<file path="config.mk">
export PLATFORM = ihp-sg13g2
export DESIGN_NAME = apb_mst_arb
export DESIGN_NICKNAME = d
export VERILOG_FILES = /design/src/rtl/apb_mst_arb.sv
export SDC_FILE = /design/constraint.sdc
export NUM_CORES = 1
export LEC_CHECK = 0
export BUFFER_PORTS_ARGS = -buffer_cell sg13g2_buf_2
export CORE_UTILIZATION = 40
export CTS_BUF_LIST = sg13g2_buf_8
export DETAILED_ROUTE_END_ITERATION = 16
export GPL_TIMING_DRIVEN = 0
export HOLD_SLACK_MARGIN = 0.08
export PLACE_DENSITY = 0.69
export SLEW_MARGIN = 10
export SYNTH_ARGS = -nofsm -noshare
export SYNTH_HDL_FRONTEND = slang
export SYNTH_SLANG_ARGS = --single-unit
export TNS_END_PERCENT = 10
</file>
<file path="constraint.sdc">
create_clock -name PCLK -period 1.3 [get_ports PCLK]
set_input_delay 0.195 -clock PCLK [delete_from_list [all_inputs] [get_ports PCLK]]
set_output_delay 0.195 -clock PCLK [all_outputs]
set_load 0.01 [all_outputs]
</file>
<file path="src/rtl/apb_mst_arb.sv">
// Two-requester APB master: round-robin arbitration in IDLE, then a SETUP/ACCESS
// transfer with wait states, slave errors and an ACCESS-phase timeout.
module apb_mst_arb #(
    parameter int  ADDR_W  = 32,
    parameter int  DATA_W  = 32,
    parameter int  TIMEOUT = 16,
    localparam int STRB_W  = DATA_W / 8
) (
    input  logic                  PCLK,
    input  logic                  PRESET,
    input  logic [1:0]            req_valid,
    output logic [1:0]            req_ready,
    input  logic [2*ADDR_W-1:0]   req_addr,
    input  logic [1:0]            req_write,
    input  logic [2*DATA_W-1:0]   req_wdata,
    input  logic [2*STRB_W-1:0]   req_strb,
    output logic [1:0]            rsp_valid,
    output logic [DATA_W-1:0]     rsp_rdata,
    output logic                  rsp_err,
    output logic                  PSEL,
    output logic                  PENABLE,
    output logic                  PWRITE,
    output logic [ADDR_W-1:0]     PADDR,
    output logic [DATA_W-1:0]     PWDATA,
    output logic [STRB_W-1:0]     PSTRB,
    input  logic                  PREADY,
    input  logic                  PSLVERR,
    input  logic [DATA_W-1:0]     PRDATA,
    output logic [7:0]            timeout_cnt
);

    typedef enum logic [1:0] {
        ST_IDLE   = 2'd0,
        ST_SETUP  = 2'd1,
        ST_ACCESS = 2'd2
    } state_t;

    localparam logic [7:0] TO_VAL = 8'(TIMEOUT);

    state_t              state_q, state_d;
    logic                prio_q, prio_d;
    logic                gnt_q, gnt_d;
    logic [ADDR_W-1:0]   addr_q, addr_d;
    logic                write_q, write_d;
    logic [DATA_W-1:0]   wdata_q, wdata_d;
    logic [STRB_W-1:0]   strb_q, strb_d;
    logic [7:0]          acc_cnt_q, acc_cnt_d;
    logic [1:0]          rsp_valid_q, rsp_valid_d;
    logic [DATA_W-1:0]   rsp_rdata_q, rsp_rdata_d;
    logic                rsp_err_q, rsp_err_d;
    logic [7:0]          tcnt_q, tcnt_d;

    logic [ADDR_W-1:0]   addr_arr  [2];
    logic [DATA_W-1:0]   wdata_arr [2];
    logic [STRB_W-1:0]   strb_arr  [2];
    logic                gnt_sel;
    logic                accept;

    for (genvar gi = 0; gi < 2; gi++) begin : g_req
        assign addr_arr[gi]  = req_addr[gi*ADDR_W +: ADDR_W];
        assign wdata_arr[gi] = req_wdata[gi*DATA_W +: DATA_W];
        assign strb_arr[gi]  = req_strb[gi*STRB_W +: STRB_W];
    end

    // With both requesting the pointer decides; otherwise the lone requester wins.
    always_comb begin
        gnt_sel = 1'b0;
        if (req_valid == 2'b11) begin
            gnt_sel = prio_q;
        end else begin
            gnt_sel = req_valid[1];
        end
    end

    assign accept = (state_q == ST_IDLE) && (|req_valid) && !PRESET;

    always_comb begin
        state_d     = state_q;
        prio_d      = prio_q;
        gnt_d       = gnt_q;
        addr_d      = addr_q;
        write_d     = write_q;
        wdata_d     = wdata_q;
        strb_d      = strb_q;
        acc_cnt_d   = acc_cnt_q;
        tcnt_d      = tcnt_q;
        rsp_valid_d = 2'b00;
        rsp_rdata_d = '0;
        rsp_err_d   = 1'b0;
        req_ready   = 2'b00;

        case (state_q)
            ST_IDLE: begin
                if (accept) begin
                    req_ready[gnt_sel] = 1'b1;
                    gnt_d   = gnt_sel;
                    prio_d  = ~gnt_sel;
                    addr_d  = addr_arr[gnt_sel];
                    write_d = req_write[gnt_sel];
                    wdata_d = req_write[gnt_sel] ? wdata_arr[gnt_sel] : '0;
                    strb_d  = req_write[gnt_sel] ? strb_arr[gnt_sel] : '0;
                    state_d = ST_SETUP;
                end
            end
            ST_SETUP: begin
                acc_cnt_d = 8'd1;
                state_d   = ST_ACCESS;
            end
            ST_ACCESS: begin
                if (PREADY) begin
                    rsp_valid_d[gnt_q] = 1'b1;
                    rsp_rdata_d        = write_q ? '0 : PRDATA;
                    rsp_err_d          = PSLVERR;
                    acc_cnt_d          = 8'd0;
                    state_d            = ST_IDLE;
                end else if (acc_cnt_q == TO_VAL) begin
                    // Slave never answered: complete with an error and zero data.
                    rsp_valid_d[gnt_q] = 1'b1;
                    rsp_err_d          = 1'b1;
                    tcnt_d             = (tcnt_q == 8'hFF) ? tcnt_q : tcnt_q + 8'd1;
                    acc_cnt_d          = 8'd0;
                    state_d            = ST_IDLE;
                end else begin
                    acc_cnt_d = acc_cnt_q + 8'd1;
                end
            end
            default: begin
                state_d = ST_IDLE;
            end
        endcase
    end

    always_ff @(posedge PCLK) begin
        if (PRESET) begin
            state_q     <= ST_IDLE;
            prio_q      <= 1'b0;
            gnt_q       <= 1'b0;
            addr_q      <= '0;
            write_q     <= 1'b0;
            wdata_q     <= '0;
            strb_q      <= '0;
            acc_cnt_q   <= 8'd0;
            rsp_valid_q <= 2'b00;
            rsp_rdata_q <= '0;
            rsp_err_q   <= 1'b0;
            tcnt_q      <= 8'd0;
        end else begin
            state_q     <= state_d;
            prio_q      <= prio_d;
            gnt_q       <= gnt_d;
            addr_q      <= addr_d;
            write_q     <= write_d;
            wdata_q     <= wdata_d;
            strb_q      <= strb_d;
            acc_cnt_q   <= acc_cnt_d;
            rsp_valid_q <= rsp_valid_d;
            rsp_rdata_q <= rsp_rdata_d;
            rsp_err_q   <= rsp_err_d;
            tcnt_q      <= tcnt_d;
        end
    end

    // Bus fields are forced to zero whenever no transfer is in flight.
    assign PSEL        = (state_q != ST_IDLE);
    assign PENABLE     = (state_q == ST_ACCESS);
    assign PADDR       = PSEL ? addr_q  : '0;
    assign PWRITE      = PSEL ? write_q : 1'b0;
    assign PWDATA      = PSEL ? wdata_q : '0;
    assign PSTRB       = PSEL ? strb_q  : '0;
    assign rsp_valid   = rsp_valid_q;
    assign rsp_rdata   = rsp_rdata_q;
    assign rsp_err     = rsp_err_q;
    assign timeout_cnt = tcnt_q;

endmodule
</file>
# [After elaboration in Yosys (flattened, before gate mapping)]
# Index checks and enable logic that the tools add are counted.
# W data, S select, Z words.
[totals] word_cells=80 in_bits=176 ff_bits=124
[op_classes] eq_ne=7 bitwise_logic=5 mux=35 n_reduce_logical=14 addsub=2 order_cmp=5
[ops] cell="$mux W32" n=9
[ops] cell="$mux W4" n=5
[ops] cell="$add A8 B1 Y8 const B" n=2
[ops] cell="$mux W8" n=2
[ops] cell="$pmux W8 S2" n=1
[ops] cell="$mux W2" n=7
[ops] cell="$eq A8 B5 Y1 const B" n=1
[ops] cell="$eq A8 B8 Y1 const B" n=1
[ops] cell="$mux W1" n=8
[ops] cell="$pmux W2 S3" n=1
[ops] cell="$eq A2 B2 Y1 const B" n=2
[ops] cell="$logic_and A1 B1 Y1" n=4
[ops] cell="$lt A1 B2 Y1 const B" n=2
[ops] cell="$not A1 Y1" n=4
[ops] cell="$reduce_and A2 Y1" n=2
[ops] cell="$reduce_and A4 Y1" n=1
[ops] cell="$reduce_bool A2 Y1" n=2
[ops] cell="$reduce_or A2 Y1" n=2
[ops] cell="$reduce_or A4 Y1" n=1
[ops] cell="$ne A3 B1 Y1 const B" n=1
[ops] cell="$demux W1 S1" n=2
[ops] cell="$eq A2 B1 Y1 const B" n=1
[ops] cell="$ge A1 B1 Y1 const B" n=2
[ops] cell="$ge A2 B2 Y1 const B" n=1
[ops] cell="other kinds (4)" n=4

# [Logic depth before layout (Yosys ltp)]
# Gate-level depths: netlist of run 1.
[depth] word_depth=8 mapped_depth=9 ltp_nobuf=5

# [Worst setup path after synthesis of run 1]
# Ideal clock, no wire load.
[synth_path] kind="register to register" start="register acc_cnt_q[0]" end="register tcnt_q[5] (netlist: timeout_cnt[5])" stages_incl_launch_ff=8 t_arrival_ps=1076 required_ps=1182 setup_slack_ps=106 path_cell_list="dfrbpq_1 > buf_16 > nor4_2 > nand4_1 > buf_4 > nor4_2 > nand3_1 > mux2_1"
[synth_between] elab_chain_len=2
[synth_lines] item="from (decl)" line="47" source="logic [7:0] acc_cnt_q, acc_cnt_d;"
[synth_lines] item="from (signal assigned)" line="155" source="acc_cnt_q <= acc_cnt_d;"
[synth_lines] item="$eq A8 B5 Y1" line="116" source="end else if (acc_cnt_q == TO_VAL) begin"
[synth_lines] item="$reduce_and A4 Y1 (no source line)"
[synth_lines] item="to (signal assigned)" line="159" source="tcnt_q <= tcnt_d;"
[synth_lines] item="to (decl)" line="51" source="logic [7:0] tcnt_q, tcnt_d;"
# No other way between the ends.
# A chain may end at the register's enable or synchronous reset.

# [Final worst setup path of run 1]
[layout_path] start="register state_q[1]" end="output req_ready[0]"
[layout_between] elab_chain_len=5
[layout_lines] item="from (decl)" line="40" source="state_t state_q, state_d;"
[layout_lines] item="from (signal assigned)" line="148" source="state_q <= state_d;"
[layout_lines] item="$logic_not A2 Y1 (*)" line="75, 92"
[layout_lines] item="$logic_and A1 B1 Y1 (2 in series)" line="75" source="assign accept = (state_q == ST_IDLE) && (|req_valid) && !PRESET;"
[layout_lines] item="$mux W2" line="94" source="if (accept) begin"
[layout_lines] item="$mux W2 (*)" line="92" source="case (state_q)"
[layout_lines] item="to (decl)" line="12" source="output logic [1:0] req_ready,"
# Mark *: on every way between the ends. The rest lies on a longest branch, timed or not.

==> results of run 1 <==
## registers in the layout (all words and copies together), names as in the netlist, 2 cells and up
signal and count:
acc_cnt_q 8, addr_q 32, rsp_rdata 32, rsp_valid 2, state_q 2, strb_q 4, timeout_cnt 8, wdata_q 32
## synth_stat cells
master | n | area [um^2]
a21oi_1 | 47 | 426
xor2_1 | 3 | 43.5
a22oi_1 | 1 | 10.8
a221oi_1 | 2 | 29.0
nand2_1 | 44 | 319
nor2_1 | 84 | 610
buf_2 | 5 | 45.4
or2_1 | 2 | 18.1
nand4_1 | 5 | 54.4
nor2b_1 | 5 | 45.4
buf_1 | 39 | 283
nor4_1 | 4 | 43.5
and3_1 | 1 | 12.7
nor3_1 | 40 | 363
xnor2_1 | 2 | 29.0
nand3b_1 | 1 | 12.7
buf_4 | 8 | 116
a21o_1 | 3 | 38.1
nor4_2 | 3 | 65.3
nand3_1 | 6 | 54.4
mux2_1 | 34 | 617
and4_1 | 1 | 14.5
inv_1 | 10 | 54.4
and2_1 | 141 | 1280
o21ai_1 | 40 | 363
buf_16 | 1 | 45.4
tiehi | 1 | 7.26
nand2b_1 | 6 | 54.4
and4_2 | 1 | 16.3
dfrbpq_1 | 124 | 6070
## power by group
part	switching (mW)	total, mW	internal (mW)
registers	0.0650	5.52	5.45
logic	0.660	1.47	0.807
clock network	1.30	4.06	2.76
total	2.03	11.0	9.02
## per-layer routing
| layer | share of wire | wire [um] | up-vias | GRT usage |
|---|---|---|---|---|
| Metal4 | 0.015 | 482 | 0 | 0 |
| Metal5 | 0 | 0 | - | 0 |
| Metal3 | 0.48 | 14900 | 85 | 0.172 |
| Metal1 | - | - | 3290 | - |
| Metal2 | 0.51 | 16000 | 2721 | 0.242 |
## worst register-to-register path, stage delays in order, from the launching register on
cell	delay, ns
dfrbpq_2	0.19
or2_1	0.14
buf_8	0.09
or2_2	0.17
buf_4	0.10
buf_8	0.07
nor2_2	0.06
nand2_2	0.10
buf_16	0.10
buf_4	0.08
buf_8	0.08
o21ai_1	0.09
## final timing paths
path / startpoint / end / slack (ns) / cells past startpoint
max: state_q[1] / req_ready[0] / -0.11 / 7
min: req_wdata[23] / wdata_q[23] / 0.11 / 3
max reg2reg: state_q[1] / wdata_q[24] / -0.10 / 11
min reg2reg: wdata_q[25] / wdata_q[25] / 0.28 / 2
## cell type report
class                      instances  area [um^2]  area share
tie                              124          900      0.0511
clock buffer                      49         1160      0.0656
clock inverter                     4         21.8     0.00124
timing repair buffer             387         4160       0.236
sequential                       124         6080       0.345
buffer                            50          633      0.0359
inverter                          10         54.4     0.00309
multi-input combinational        476         4620       0.262
## kinds of logic (layout without fill, tap and decap cells)
family,count (synthesis),in the layout,synth area share
compound gates,93,93,0.0778
xor+xnor,5,5,0.00651
buf+inv,63,500,0.0488
flops,124,124,0.545
mux,34,34,0.0553
other cells,1,124,0.000651
simple gates,344,344,0.266
## through the flow
step	setup TNS [ns]	hold WS, ns	power (mW)	instance area, um^2	utilization
finish	-4.98	0.105	11.0	17600	0.651
global route	-18.61	0.0872	11.4	17600	0.651
CTS	-6.61	0.0854	11.0	17400	0.641
detailed placement	-38.00	0.275	6.67	15000	0.554
global placement	-4.66	0.271	6.59	14700	0.542
floorplan	0	0.252	6.14	12000	-
## timing repair
item / in CTS / in global routing
hold buffers: 33 / 1
setup endpoints to repair: 168 / 170
setup buffers: 12 / 6
resized for setup: 101 / 49
pin swaps: 14 / 8
endpoints found under the hold margin: 33 / 1
==> results.toml, run 1 <==
[setup_path]
worstSetupPathType = "register to output pin"
slowest_stage = "dfrbpq_2"
slowest_delay_ns = 0.19
worst-path-buf-inv = 4
critPathMaxFanout = 4
crit_family = "simple AND/OR/NAND/NOR gates"
worst_ep_required_time_ns = 1.11
cp_data_arrival_time_ns = 1.21
startpoint_type = "register"
cp_cell_sequence = "or2_1, buf_8, or2_2, buf_16, buf_16, nor3_2, buf_2"
cpMostUsedCell = "buf_16"
crit_path_end_kind = "output pin"

[yosys]
syn_area_um2 = 11100
postSynthAreaPerCell_um2 = 16.8
seq_area_frac_synth = 0.545
ys_types = 30
ys_warn_count = 1
synth_seq_cells = 124
synth_cells = 664

[timing]
worst_slack_ns = -0.109
drv_fanout = 1
maxSlewViolCount = 0
clock_skew_ns = 0.00688
worstMarginPinSlew_ns = 0.261
hold_violations = 0
final.min_clock_period_ns = 1.41
fmax_mhz = 710
max_slew_margin = 0.896
setup_viol = 108
period_share = 1.08
rsz0062_at_grt = "true"

[route]
drt-vias-per-instance = 4.98
first_pass_iters = 4
wirelength_mm = 31.4
wl_per_cell_um = 25.6
drt_iter0_markers = 259
drcViolationCount = 0
ant_nets = 0
vias = 6096

[global_routing]
grt.total_usage = 0.102
grt_max_degree = 17
grt_pass1_vias = 6541
grt_pass1_wl_mm = 46.8
overflow = 0
grt_antenna_before_repair = 0

[final_layout]
layout-drive-gt1-share = 0.357
layout_commonest_cell = "buf_2"
final_cell_mix = "314 x buf_2, 141 x and2_1, 124 x tiehi, 122 x dfrbpq_1, 74 x nor2_1"
areaGrowthSynthToFinish_pct = 58.0
fin_cells = 1224
layout.nets = 1398
fill_cells = 1380
num_antenna_cells = 0

[cts]
clock_sinks = 124
root_buffer = "buf_8"
cts.clk_slew.worst_paths_ns = 0.02
clockBufferDepth = 3
cts_tree = "built"
clk-insertion-delay-late_ns = 0.30
cts_buffers = 49
h-tree-depth = 5

[floorplan]
start_util = 0.412
die_w_um = 202
io_pins = 292
die_area_um2 = 40800
num_tap_cells = 0
die_y_um = 202
rows = 43
coreArea_um2 = 27100

[place]
gp_congestion = 0.605
place_ws_ns = -0.746
place_inst = 1123
io_buffers = 290
dp_hpwl_mm = 24.2

[run]
maxCapViolCount = 0

[outcome]
outcome = "finished, violations left"
violations = "max-fanout violations, negative setup slack"

[hold_path]
min_path_type = "primary input to register"

[power_and_ir_drop]
leakage_nw = 729
peakVddDrop_v = 0.00896
p_per_area_nw_per_um2 = 627
No activity file was read; power rests on OpenSTA's default activity.
==> run 2, diff against run 1 <==
Settings changed: GPL_TIMING_DRIVEN 0 to default.
==> results.toml, run 2 (synthesized netlist as in run 1, its figures left out) <==
[route]
drt-vias-per-instance = 4.85
wl_metal4_um = 610
vias = 5825
first_pass_iters = 4
drcViolationCount = 0
wl_metal2_mm = 14.8
wl_per_cell_um = 25.1
wl_metal3_mm = 14.6
wirelength_mm = 30.1
drt_iter0_markers = 248
ant_nets = 0

[setup_path]
ff2ff_path_depth = 5
critPathMaxFanout = 5
cp_data_arrival_time_ns = 1.07
startpoint_type = "register"
worst_ep_required_time_ns = 1.11
worstSetupPathType = "register to output pin"
crit_path_end_kind = "output pin"

[global_routing]
grt_max_degree = 17
grt_pass1_vias = 6367
grt.total_usage = 0.0974
grt_antenna_before_repair = 0
overflow = 0
grt_pass1_wl_mm = 45.0

[final_layout]
seq_area_um2 = 6080
multi_input_area_um2 = 4550
fill_cells = 1419
final_cell_mix = "310 x buf_2, 141 x and2_1, 124 x tiehi, 123 x dfrbpq_1, 84 x nor2_1"
final_area_um2 = 16900
areaGrowthSynthToFinish_pct = 51.9
layout-drive-gt1-share = 0.323
num_antenna_cells = 0
layout.nets = 1375
layout_commonest_cell = "buf_2"

[timing]
setup_viol = 0
worstMarginPinSlew_ns = 0.236
rsz0062_at_grt = "true"
final.setup.tns_ns = 0
max_slew_margin = 0.906
final.min_clock_period_ns = 1.27
period_share = 0.976
fmax_mhz = 789
maxSlewViolCount = 0
drv_fanout = 1
clock_skew_ns = 0.00475
hold_violations = 0
whs_ns = 0.108

[cts]
clk-insertion-delay-late_ns = 0.30
cts_tree = "built"
cts.clk_slew.worst_paths_ns = 0.02
cts_buffers = 49
clock_sinks = 124
clockBufferDepth = 3
root_buffer = "buf_8"
h-tree-depth = 5

[power_and_ir_drop]
p_per_area_nw_per_um2 = 639
pwr-share-clk = 0.374
seqPwrFrac = 0.511
p_int_mw = 8.86
p_comb_frac = 0.115
switching_share = 0.180
peakVddDrop_v = 0.0103
power.switching_mw = 1.95
power_mw = 10.8
leakage_nw = 760

[floorplan]
start_util = 0.412
die_y_um = 202
coreArea_um2 = 27100
rows = 43
die_w_um = 202
die_area_um2 = 40800
io_pins = 292
num_tap_cells = 0

[place]
place_area_um2 = 14900
dp_hpwl_mm = 23.3
io_buffers = 291
gp_congestion = 0.603

[hold_path]
min_path_type = "primary input to register"
hold_depth = 3

[run]
maxCapViolCount = 0

[outcome]
outcome = "finished, violations left"
violations = "max-fanout violations"
==> run 2: cell types whose count changed in the layout (fill, tap and decap cells not counted), sizes merged <==
cell,before,now
buf,452,429
==> run 2: cell type report <==
type                            instances  area share
Inverter                               10     0.00322
Sequential cell                       124       0.359
Multi-Input combinational cell        476       0.269
Clock inverter                          4     0.00129
Tie cell                              124      0.0532
Clock buffer                           49      0.0683
Timing Repair Buffer                  414       0.246
==> run 2: repair_timing <==
action,4_1_cts,5_1_grt
hold buffers,34,0
setup buffers,1,2
setup endpoints to repair,57,124
hold endpoints to repair,34,0
pin swaps,1,5
gates resized for setup,24,20
==> run 2: path summary, 6_finish.rpt <==
path,slack [ns],from,endpoint
max,0.03,state_q[0],req_ready[1]
min reg2reg,0.28,wdata_q[29],wdata_q[29]
max reg2reg,0.07,acc_cnt_q[6],timeout_cnt[6]
min,0.11,req_wdata[7],wdata_q[7]
==> run 2: power by group through the flow <==
stage	combinational [mW]	sequential, mW	clock [mW]
3_5_place_dp	1.08	5.56	0
2_1_floorplan	0.602	5.54	0
3_3_place_gp	1.06	5.56	0
6_report	1.25	5.52	4.04
5_1_grt	1.37	5.54	4.30
4_1_cts	1.19	5.52	4.08
==> run 2: metal layers <==
metal | part of all wire | vias to the layer above | global-route usage
Metal5 | 0 | - | 0
Metal4 | 0.020 | 0 | 0
Metal3 | 0.49 | 52 | 0.171
Metal2 | 0.49 | 2542 | 0.223
Metal1 | - | 3231 | -
==> run 2: through the flow <==
step / setup slack [ns] / cells / util
5_1_grt: -0.0553 / 1201 / 0.625
4_1_cts: -0.00807 / 1199 / 0.620
3_5_place_dp: 0.0229 / 1111 / 0.551
3_3_place_gp: 0.0329 / 1111 / 0.551
6_report: 0.0318 / 1201 / 0.625
2_1_floorplan: 0.106 / 787 / -
==> run 2: critical path, cell delays in order, from the launching register on <==
cell      delay, ns
dfrbpq_2       0.18
or2_2          0.15
or2_1          0.14
buf_8          0.09
nor3_2         0.09
buf_2          0.13
